### src/rtl/bcd_to_bin_seq_pkg.sv
// Shared types and constants for the BCD-to-binary converter.
// State encoding, digit geometry, correction constants, digit check.
package bcd_to_bin_seq_pkg;

  typedef enum logic [1:0] {
    ST_IDLE  = 2'd0,
    ST_SHIFT = 2'd1,
    ST_DONE  = 2'd2
  } state_t;

  localparam int          DIG_W     = 4;
  localparam logic [3:0]  MAX_DIGIT = 4'd9;
  localparam logic [3:0]  CORR_TH   = 4'd8;
  localparam logic [3:0]  CORR_OFF  = 4'd3;

  function automatic logic digit_bad(
    input logic [3:0] d
  );
    return d > MAX_DIGIT;
  endfunction

endpackage

### src/rtl/bcd_to_bin_seq_undabble.sv
// Reverse double-dabble cell: subtract 3 from a digit that is >= 8.
// Ports: digit (raw shifted digit), fixed (corrected digit).
module bcd_to_bin_seq_undabble
  import bcd_to_bin_seq_pkg::*;
(
  input  logic [3:0] digit,
  output logic [3:0] fixed
);

  assign fixed = (digit >= CORR_TH) ? digit - CORR_OFF : digit;

endmodule

### src/rtl/bcd_to_bin_seq.sv
// Iterative packed-BCD to binary converter, valid/ready on both sides.
// Ports: clk, rst_n, in_valid/in_ready/bcd_in, out_valid/out_ready/bin_out/err.
// Macro BCD2BIN_CHECK_EN enables the invalid-digit flag on err.
module bcd_to_bin_seq
  import bcd_to_bin_seq_pkg::*;
#(
  parameter int DIGITS = 2,
  parameter int BIN_W  = 7
) (
  input  logic                      clk,
  input  logic                      rst_n,
  input  logic                      in_valid,
  output logic                      in_ready,
  input  logic [DIG_W*DIGITS-1:0]   bcd_in,
  output logic                      out_valid,
  input  logic                      out_ready,
  output logic [BIN_W-1:0]          bin_out,
  output logic                      err
);

  localparam int BW = DIG_W * DIGITS;
  localparam int CW = $clog2(BIN_W + 1);

  state_t          state;
  state_t          state_nxt;
  logic [BW-1:0]   bcd_reg;
  logic [BIN_W-1:0] bin_reg;
  logic [CW-1:0]   cnt;
  logic [BW-1:0]   bcd_sh;
  logic [BW-1:0]   bcd_fix;
  logic [BIN_W-1:0] bin_sh;
  logic            accept;
  logic            last;

  assign accept = in_valid && (state == ST_IDLE);
  assign last   = cnt == CW'(BIN_W - 1);

  // One bit moves from the BCD side into the binary side per shift.
  assign bcd_sh = {1'b0, bcd_reg[BW-1:1]};
  assign bin_sh = {bcd_reg[0], bin_reg[BIN_W-1:1]};

  for (genvar g = 0; g < DIGITS; g++) begin : g_dig
    bcd_to_bin_seq_undabble u_cell (
      .digit (bcd_sh[g*DIG_W +: DIG_W]),
      .fixed (bcd_fix[g*DIG_W +: DIG_W])
    );
  end

  always_ff @(posedge clk or negedge rst_n) begin
    if (!rst_n) state <= ST_IDLE;
    else        state <= state_nxt;
  end

  always_comb begin
    state_nxt = state;
    unique case (state)
      ST_IDLE:  if (in_valid)  state_nxt = ST_SHIFT;
      ST_SHIFT: if (last)      state_nxt = ST_DONE;
      ST_DONE:  if (out_ready) state_nxt = ST_IDLE;
      default:                 state_nxt = ST_IDLE;
    endcase
  end

  always_ff @(posedge clk or negedge rst_n) begin
    if (!rst_n) begin
      bcd_reg <= '0;
      bin_reg <= '0;
      cnt     <= '0;
    end else if (accept) begin
      bcd_reg <= bcd_in;
      bin_reg <= '0;
      cnt     <= '0;
    end else if (state == ST_SHIFT) begin
      bcd_reg <= bcd_fix;
      bin_reg <= bin_sh;
      cnt     <= cnt + CW'(1);
    end
  end

  assign in_ready  = state == ST_IDLE;
  assign out_valid = state == ST_DONE;
  assign bin_out   = bin_reg;

`ifdef BCD2BIN_CHECK_EN
  logic err_reg;
  logic any_bad;

  always_comb begin
    any_bad = 1'b0;
    for (int i = 0; i < DIGITS; i++)
      if (digit_bad(bcd_in[i*DIG_W +: DIG_W])) any_bad = 1'b1;
  end

  always_ff @(posedge clk or negedge rst_n) begin
    if (!rst_n)      err_reg <= 1'b0;
    else if (accept) err_reg <= any_bad;
  end

  assign err = err_reg;
`else
  assign err = 1'b0;
`endif

endmodule

### config.mk
export PLATFORM = asap7
export DESIGN_NAME = bcd_to_bin_seq
export DESIGN_NICKNAME = d
export VERILOG_FILES = /design/src/rtl/bcd_to_bin_seq_pkg.sv /design/src/rtl/bcd_to_bin_seq_undabble.sv /design/src/rtl/bcd_to_bin_seq.sv
export SDC_FILE = /design/constraint.sdc
export NUM_CORES = 1
export LEC_CHECK = 0
export ABC_AREA = 0
export BUFFER_PORTS_ARGS = -buffer_cell BUFx2_ASAP7_75t_R
export CAP_MARGIN = 20
export CORE_MARGIN = 1
export CORE_UTILIZATION = 47
export CORNER = BC
export DETAILED_ROUTE_END_ITERATION = 8
export PLACE_DENSITY_LB_ADDON = 0.25
export REMOVE_ABC_BUFFERS = 1
export SETUP_SLACK_MARGIN = 10.0
export SLEW_MARGIN = 15
export SYNTH_ARGS = -nofsm -noshare
export SYNTH_HDL_FRONTEND = slang
export SYNTH_HIERARCHICAL = 1
export SYNTH_MINIMUM_KEEP_SIZE = 0
export SYNTH_SLANG_ARGS = --single-unit
### constraint.sdc
# times in ps, capacitances in fF
create_clock -name clk -period 150 [get_ports clk]
set_input_delay 45 -clock clk [delete_from_list [all_inputs] [get_ports clk]]
set_output_delay 45 -clock clk [all_outputs]
set_load 1 [all_outputs]
# After elaboration in Yosys (flattened, before gate mapping)
# Index checks and enable logic that the tools add are counted.
# op_classes
add_sub_neg	3
order_cmp	2
eq_ne	6
n_mux	12
reduce_logical	4
# ops
operator	count
2-to-1 mux 8 bit	2
2-to-1 mux 7 bit	2
2-to-1 mux 4 bit	2
2-to-1 mux 2 bit	3
2-to-1 mux 3 bit	2
one-hot mux 2 bit (3 select lines)	1
greater-or-equal comparator 3 x 4 -> 1 bit (second input constant)	1
greater-or-equal comparator 4 bit (second input constant)	1
!= test 2 bit (second input constant)	2
subtractor 3 x 2 -> 4 bit (second input constant)	1
subtractor 4 x 2 -> 4 bit (second input constant)	1
adder 3 x 1 -> 3 bit (second input constant)	1
== test 3 bit (second input constant)	1
AND reduction 3 bit	1
== test 2 x 1 -> 1 bit (second input constant)	1
== test 2 bit (second input constant)	1
zero test 2 bit	1
!= test 2 x 1 -> 1 bit (second input constant)	1
nonzero test 2 bit	1
logical AND 1 bit	1
# word_totals
regBits	20
input_bits	12
output_inout_bits	10
wordCells	31

# Depth between registers and ports, before layout
# Gate-level depths: netlist (run 1).
# depth
ltp_word	4
mapped_depth	5
ltp_nobuf	5

# Hierarchy
# Netlist (run 1), hierarchy kept.
# modules_own_cells
mod	n_inst	cells_each	area_each_um2	seq_area_each_um2
bcd_to_bin_seq	1	80	12.962	7.582
bcd_to_bin_seq_undabble	2	8	0.919	0.000

# Worst setup path after synthesis (run 1)
# OpenSTA, ideal clock, no wires.
# synth_path
path_type	register to output
start	register state[1]
end	output in_ready
t_arrival_ps	97.2
required_time_ps	105.0
setup_slack_ps	7.8
stages_incl_launch_ff	3
path_cell_list	DFFASRHQNx1 BUFx2 AND2x2
# synth_via
elab_chain_cells	1
# synth_rtl
item	line	source
start: declaration	bcd_to_bin_seq.sv:24	state_t state;
start signal: assignment	bcd_to_bin_seq.sv:51	else state <= state_nxt;
zero test 2 bit	bcd_to_bin_seq.sv:80	assign in_ready = state == ST_IDLE;
end: declaration	bcd_to_bin_seq.sv:13	output logic in_ready,
# No other way between the ends.

# Worst setup path in the final report (run 1)
# Same ends and word-level chain as after synthesis.

==> results.txt, run 1 <==
----------------------------------------------------
[Power and ir drop]
  Power Total ... 1.16 mW
  Comb pwr share ... between 50 and 60%
  Areal power density over the cells ... between 50000 and 60000 mW/mm2
  Clock network fraction of design power ... 10.1%
  Leakage power figure ... 9.54 nW
  Switching power ... about 0.4 mW
  Worst voltage drop across the vdd grid ... 24.8 mV
  Seq pwr share ... 31.8%
  Internal power ... 0.771 mW
  Sw Ratio ... approximately 34%

[Floorplanning]
  Row Count ... 20
  Die Area ... 57.9 um2
  Initial core utilization ... between 40% and 50%
  Core area ... around 30 um2
  Width of the die ... 7.61 um
  DIE HEIGHT ... 7.61 um
  Top-level I/O count ... 22

[STA]
  Final setup TNS ... -34.0 ps
  Final-report setup violation count ... 9
  Worst Skew ... 2.64 ps
  RSZ-0062 raised after global routing ... yes
  Max transition margin ... 80.5%
  Final worst path period need ... roughly 170 ps
  Final-report hold violation count ... 0
  Final max-slew violation count ... 0
  Worst-Margin Slew ... between 60 and 70 ps
  Maximum clock frequency ... 6060 MHz
  Least setup slack across all paths after layout ... -15.1 ps
  Ratio of final minimum period to clock period ... 110%

[Routing]
  Length of routed M3 wiring ... 121 um
  DRC marker count from the first detailed-route iteration ... 17
  Remaining antenna violation count after routing ... 0
  Wire length on M2 ... 86 um
  Number of remaining DRC errors ... 0
  Pre-antenna DRT Iters ... 2
  Final wirelength ... 235 um
  DR vias/cell ... 5.50
  Count of vias placed by the detailed router ... 1061
  Routed wirelength normalized by instance count ... 1.22 um
  Amount of wire on M4 after detailed routing ... around 15 um

[Clock network]
  Deepest level of the CTS H-tree ... 1
  Clock-pin slew reported for the worst setup and hold paths after clock tree synthesis ... 24 ps
  Root Driver ... BUFx2_ASAP7_75t_R
  TritonCTS buffer count ... 3
  CTS tree ... done
  Clock net sink count ... 20
  Buffers from clock root to sink, at most ... 2
  Clock Latency Late Sink ... 33 ps

[Placement]
  Worst setup slack before clock tree synthesis ... approximately 3.5 ps
  IO buf count ... 20
  Placed cell count ... 180
  Final GP Congestion ... 0.481
  Dpl hpwl ... 181 um

[Setup path]
  Worst Setup Path Type ... reg -> out
  Kind of start point of the critical path ... flip-flop
  Arrival time worst endpoint ... 120 ps
  Endpoint kind of the worst setup timing path ... primary output
  Crit Path Max Fanout ... 4
  Required @ worst endpoint ... about 110 ps

[Min path]
  Worst Hold Class ... in -> async

[Synthesis]
  Mapped cell area ... 14.8 um2
  Share of Yosys cell area claimed by the top area cell type ... ~51%
  Post-synthesis sequential area ratio ... 51.2%
  Flip-flop and latch count after synthesis ... 20
  Combinational family with the most area after synthesis ... compound AO/OA/AOI/OAI gates
  Gate Count Post-Synth ... 96
  Post-synthesis compound-gate area fraction ... 22.3%
  Adder-Cell Fraction of Synth Area ... 0%
  Top_reg_cell synth ... DFFASRHQNx1_ASAP7_75t_R
  Cell type contributing the most total cell area after synthesis ... DFFASRHQNx1_ASAP7_75t_R
  Count of warnings emitted by yosys ... 34
  Number of library cell types mapped by synthesis ... 24
  XOR/XNOR Fraction of Synth Area ... 6.70%
  Average footprint of a synthesized cell ... around 0.15 um2
  Async set or reset register ratio after synthesis ... between 90% and 100%
  Dominant cells by area after synthesis ... DFFASRHQNx1_ASAP7_75t_R 51%, AO222x2_ASAP7_75t_R 9.5%, AO32x1_ASAP7_75t_R 5.5%, INVx1_ASAP7_75t_R 5.3%, AO21x1_ASAP7_75t_R 3.5%
  Fraction of the mapped netlist area in simple logic gates ... under 10%

[Run status]
  Failing checks ... setup timing
  Outcome ... finished, violations left

[Final layout]
  Total number of nets in the final design ... 166
  Flip-flop count of the largest register, all copies and words added ... 8
  Fraction of layout instances using a drive strength above 1 ... around two fifths
  Commonest cells after routing, fill and taps aside ... 23 x BUFx3_ASAP7_75t_R, 20 x DFFASRHQNx1_ASAP7_75t_R, 20 x TIEHIx1_ASAP7_75t_R
  Antenna diodes ... 0
  Most common library cell in the layout ignoring fill and taps ... BUFx3_ASAP7_75t_R
  Area added between synthesis and finish ... 34.7%
  Non-filler cells, final ... 193

[GRT]
  Total GRT Usage ... 5.41%
  First-pass GRT wire length ... 421 um
  Largest net degree at the start of global routing ... 21
  Vias in the first global route ... ~1.1k
  Aggregate global routing overflow ... 0

[Job]
  MaxCap Viol Count ... 0

----------------------------------------------------
## cell usage after synthesis, drive strengths merged (3+ instances only)
cell / number
DFFASRHQN: 20
AND2: 5
NAND2: 3
INV: 21
AO32: 7
AO21: 8
XNOR2: 4
OAI21: 3
BUF: 5
AO222: 8
OR3: 3
## power by group through the flow
| stage | combinational (mW) | sequential [mW] | clock [mW] |
|---|---|---|---|
| 2_1_floorplan | 0.469 | 0.375 | 0 |
| 3_3_place_gp | 0.595 | 0.377 | 0 |
| 3_5_place_dp | 0.601 | 0.379 | 0 |
| 4_1_cts | 0.665 | 0.369 | 0.118 |
| 5_1_grt | 0.709 | 0.374 | 0.122 |
| 6_report | 0.675 | 0.369 | 0.117 |
## path summary, 6_finish.rpt
path | depth (start not counted) | to | startpoint | slack (ps)
worst max register to register | 3 | bcd_reg[4] | state[1] | -1
max in group asynchronous | 1 | bcd_reg[4] | rst_n | 120
min in group clk | 3 | state[1] | out_ready | 24
worst min register to register | 2 | bin_out[0] | bin_out[0] | 48
worst min-delay path | 1 | bin_out[0] | rst_n | 16
worst max-delay path | 2 | in_ready | state[1] | -15
## layout make-up
| cell class | count | area (um2) |
|---|---|---|
| timing repair buffer | 35 | 2.96 |
| inverter | 21 | 0.977 |
| clock buffer | 4 | 0.394 |
| sequential | 20 | 7.58 |
| tie | 25 | 1.09 |
| tap | 40 | 1.17 |
| multi-input combinational | 48 | 5.76 |
| fill | 167 | 10.1 |
## metal layers
layer | GRT usage, % | part of all wire (%) | vias up
M6 | 0 | 0 | 0
M7 | 0 | 0 | -
M1 | - | - | 415
M5 | 2.45 | 5.1 | 0
M4 | 1.13 | 6.4 | 15
M3 | 11.5 | 51 | 41
M2 | 11.4 | 37 | 590
## logic make-up after synthesis
group,after synthesis
other,2
AND/OR/NAND/NOR,16
XOR/XNOR,6
buffers and inverters,26
flip-flops,20
AO/OA/AOI/OAI,26
## through the flow
step	hold slack (ps)	utilization, %	area (um2)
4_1_cts	15.7	65.8	19.8
5_1_grt	15.7	66.4	19.9
2_1_floorplan	28.1	-	15.4
3_3_place_gp	46.4	61.8	18.6
3_5_place_dp	46.8	61.8	18.6
6_report	16.1	66.4	19.9
## worst max-delay path: stages (launching register included)
cell                     delay (ps)
DFFASRHQNx1_ASAP7_75t_R          53
AND2x2_ASAP7_75t_R               21
BUFx3_ASAP7_75t_R                12
## what timing repair did
| item | in CTS | in global routing |
|---|---|---|
| pin swaps | 1 | 1 |
| setup buffers | 7 | 2 |
| gates resized for setup | 10 | 0 |
| hold endpoints to repair | 0 | 0 |
| setup endpoints to repair | 19 | 28 |
| hold buffers | 0 | 0 |
(Power assumes the default switching activity.)
==> inputs of run 2 (changes only) <==
- CORE_ASPECT_RATIO: default -> 1.75
- CTS_CLUSTER_DIAMETER: default -> 8
==> run 2 against run 1 <==
Effect of this change:
- clock power down 28%
- sequential share of layout area down 2.1 points
- largest power group unchanged
- critical path type unchanged
- the flow still finishes with violations (setup timing)
- via count up 1.0%
- core utilization up 2.3 points
- total power up 4.3%
- hold slack better by 0.32 ps
- critical path depth up 1
==> results.txt, run 2 (synthesis gave the netlist of run 1 again) <==
----------------------------------------------------
[Final layout]
  Fraction of layout instances using a drive strength above 1 ... 43.4% (+2.9 points)
  Most common library cell in the layout ignoring fill and taps ... BUFx3_ASAP7_75t_R
  Flip-flop count of the largest register, all copies and words added ... 8 (unchanged)
  Antenna diodes ... 0 (unchanged)
  Post-route cell area ... 21.1 um2 (+5.7%)
  Area added between synthesis and finish ... 42.4%
  Total number of nets in the final design ... 173 (+4.2%)
  Commonest cells after routing, fill and taps aside ... 26 x BUFx3_ASAP7_75t_R, 20 x DFFASRHQNx1_ASAP7_75t_R, 20 x TIEHIx1_ASAP7_75t_R

[Clock network]
  Root Driver ... BUFx2_ASAP7_75t_R
  Deepest level of the CTS H-tree ... 1 (unchanged)
  Post-cts hold buffer count ... 0 (unchanged)
  CTS tree ... done
  Clock Latency Late Sink ... 34 ps (about the same)
  Clock-pin slew reported for the worst setup and hold paths after clock tree synthesis ... 24 ps (about the same)
  Clock net sink count ... 20 (unchanged)
  TritonCTS buffer count ... 3 (unchanged)
  Buffers from clock root to sink, at most ... 2 (unchanged)

[Floorplanning]
  Width of the die ... 6.24 um (-18%)
  Row Count ... 27 (+35%)
  Top-level I/O count ... 22 (unchanged)
  Core area ... 30.7 um2 (+2.2%)
  DIE HEIGHT ... 9.42 um (+24%)
  Initial core utilization ... 48.2% (-1.1 points)
  Die Area ... 58.8 um2 (+1.5%)

[Run status]
  Outcome ... finished, violations left
  Failing checks ... setup timing

[Setup path]
  Cell Chain, Critical Path ... BUFx6f > NOR2x2 > BUFx3
  Start point of the critical path ... state[1]
  Arrival time worst endpoint ... 123 ps (+3 ps)
  Reg2Reg Depth ... 7 (+4)
  Endpoint of the worst register-to-register path ... cnt[1]
  Worst Setup Path Type ... reg -> out
  Kind of start point of the critical path ... flip-flop
  Critical path's slowest cell ... DFFASRHQNx1_ASAP7_75t_R
  Crit Path Max Fanout ... 4 (unchanged)
  Worst setup path end ... out_valid
  Required @ worst endpoint ... 105 ps (about the same)
  Minimum setup slack among reg-to-reg paths ... -17 ps (-16 ps)
  FF-to-FF Start ... state[0]
  Delay contributed by the slowest stage of the critical path ... 53 ps (about the same)
  Endpoint kind of the worst setup timing path ... primary output

[STA]
  Max transition margin ... 79.8% (-0.65 points)
  Worst-Margin Slew ... 64.6 ps (+2.07 ps)
  Final-report hold violation count ... 0 (unchanged)
  RSZ-0062 raised after global routing ... yes
  Final worst path period need ... 168 ps (+2.58 ps)
  Ratio of final minimum period to clock period ... 112% (+1.7 points)
  Worst Skew ... 2.78 ps (+0.137 ps)
  Final-report setup violation count ... 20 (+11)
  Fin Hold WS ... 16.4 ps (+0.324 ps)
  Final setup TNS ... -170 ps (-136 ps)
  Maximum clock frequency ... 5960 MHz (-1.5%)
  Least setup slack across all paths after layout ... -17.7 ps (-2.58 ps)
  Final max-slew violation count ... 0 (unchanged)

[Power and ir drop]
  Power Total ... 1.21 mW (+4.3%)
  Worst voltage drop across the vdd grid ... 14.7 mV (-41%)
  Areal power density over the cells ... 57400 mW/mm2 (-1.3%)
  Leakage power figure ... 10.4 nW (+9.2%)

[Routing]
  Routed wirelength normalized by instance count ... 1.29 um (+6.0%)
  Count of vias placed by the detailed router ... 1072 (+1.0%)
  Number of remaining DRC errors ... 0 (unchanged)
  Final wirelength ... 275 um (+17%)
  Length of routed M3 wiring ... 158 um (+31%)
  Remaining antenna violation count after routing ... 0 (unchanged)
  Pre-antenna DRT Iters ... 4 (+2)
  Amount of wire on M4 after detailed routing ... 24 um (+60%)
  Wire length on M2 ... 84 um (-2.3%)
  DR vias/cell ... 5.03 (-8.5%)
  DRC marker count from the first detailed-route iteration ... 55 (+38)

[GRT]
  Largest net degree at the start of global routing ... 21 (unchanged)
  Total GRT Usage ... 5.93% (+0.52 points)
  First-pass GRT wire length ... 437 um (+3.8%)
  Vias in the first global route ... 1035 (-2.8%)
  Aggregate global routing overflow ... 0 (unchanged)

[Placement]
  Worst setup slack before clock tree synthesis ... 5.90 ps (+2.40 ps)
  Dpl hpwl ... 200 um (+11%)
  Final GP Congestion ... 0.509 (+5.8%)
  Placed Instance Area ... 18.9 um2 (+1.7%)
  IO buf count ... 20 (unchanged)

[Job]
  MaxCap Viol Count ... 0 (unchanged)

[Min path]
  Worst Hold Class ... in -> async

----------------------------------------------------
[run 2: changes by cell type in the layout (fill, tap and decap cells not counted)]
cell / delta
BUFx6f_ASAP7_75t_R: +4
BUFx8_ASAP7_75t_R: -1
NOR2x1_ASAP7_75t_R: -1
NOR2x2_ASAP7_75t_R: +1
BUFx3_ASAP7_75t_R: +3
[run 2: critical path: cells and delay by family, from the launching register on]
kind	cells	cell delay, ps
and+or+nand+nor	1	6
buffers and inverters	2	31
DFF	1	53
[run 2: how the worst min path moves through the flow]
| stage | endpoint | cells past startpoint | slack, ps | start |
|---|---|---|---|---|
| global route | bcd_reg[2] | 1 | 17 | rst_n |
| floorplan | bcd_reg[0] | 0 | 28 | rst_n |
| detailed placement | bin_out[0] | 2 | 48 | bin_out[0] |
| global placement | bin_out[0] | 2 | 47 | bin_out[0] |
| finish | bin_out[4] | 1 | 16 | rst_n |
| CTS | bcd_reg[2] | 1 | 17 | rst_n |
[run 2: layout make-up]
cell class | instances | area, um2
repair buffers | 42 | 3.81
clock buffers | 3 | 0.219
multi-input cells | 48 | 5.82
flip-flops and latches | 20 | 7.58
tie cells | 25 | 1.09
fillers | 161 | 9.64
well taps | 54 | 1.57
inverters | 21 | 0.977
[run 2: stage by stage]
stage | util, % | instances
2_1_floorplan | - | 114
3_3_place_gp | 61.5 | 193
3_5_place_dp | 61.5 | 193
4_1_cts | 65.4 | 205
5_1_grt | 68.6 | 213
6_report | 68.6 | 213
[run 2: where the power goes]
group	internal [mW]	switching, mW
Combinational	0.449	0.308
Clock	0.0274	0.0565
Sequential	0.321	0.0486
Total	0.797	0.413
[run 2: timing repair]
item / in CTS / in global routing
endpoints found under the hold margin: 0 / 0
setup buffers: 9 / 6
cloned: 0 / 2
pin swaps: 1 / 8
endpoints found under the setup margin: 22 / 28
gates resized for setup: 10 / 10
[run 2: metal layers]
metal	vias to the layer above	part of all wire, %	GRT usage, %
M3	43	57	12.9
M7	-	0	0
M5	0	2.2	2.21
M4	10	8.7	2.16
M1	429	-	-
M6	0	0	0
M2	590	31	11.5
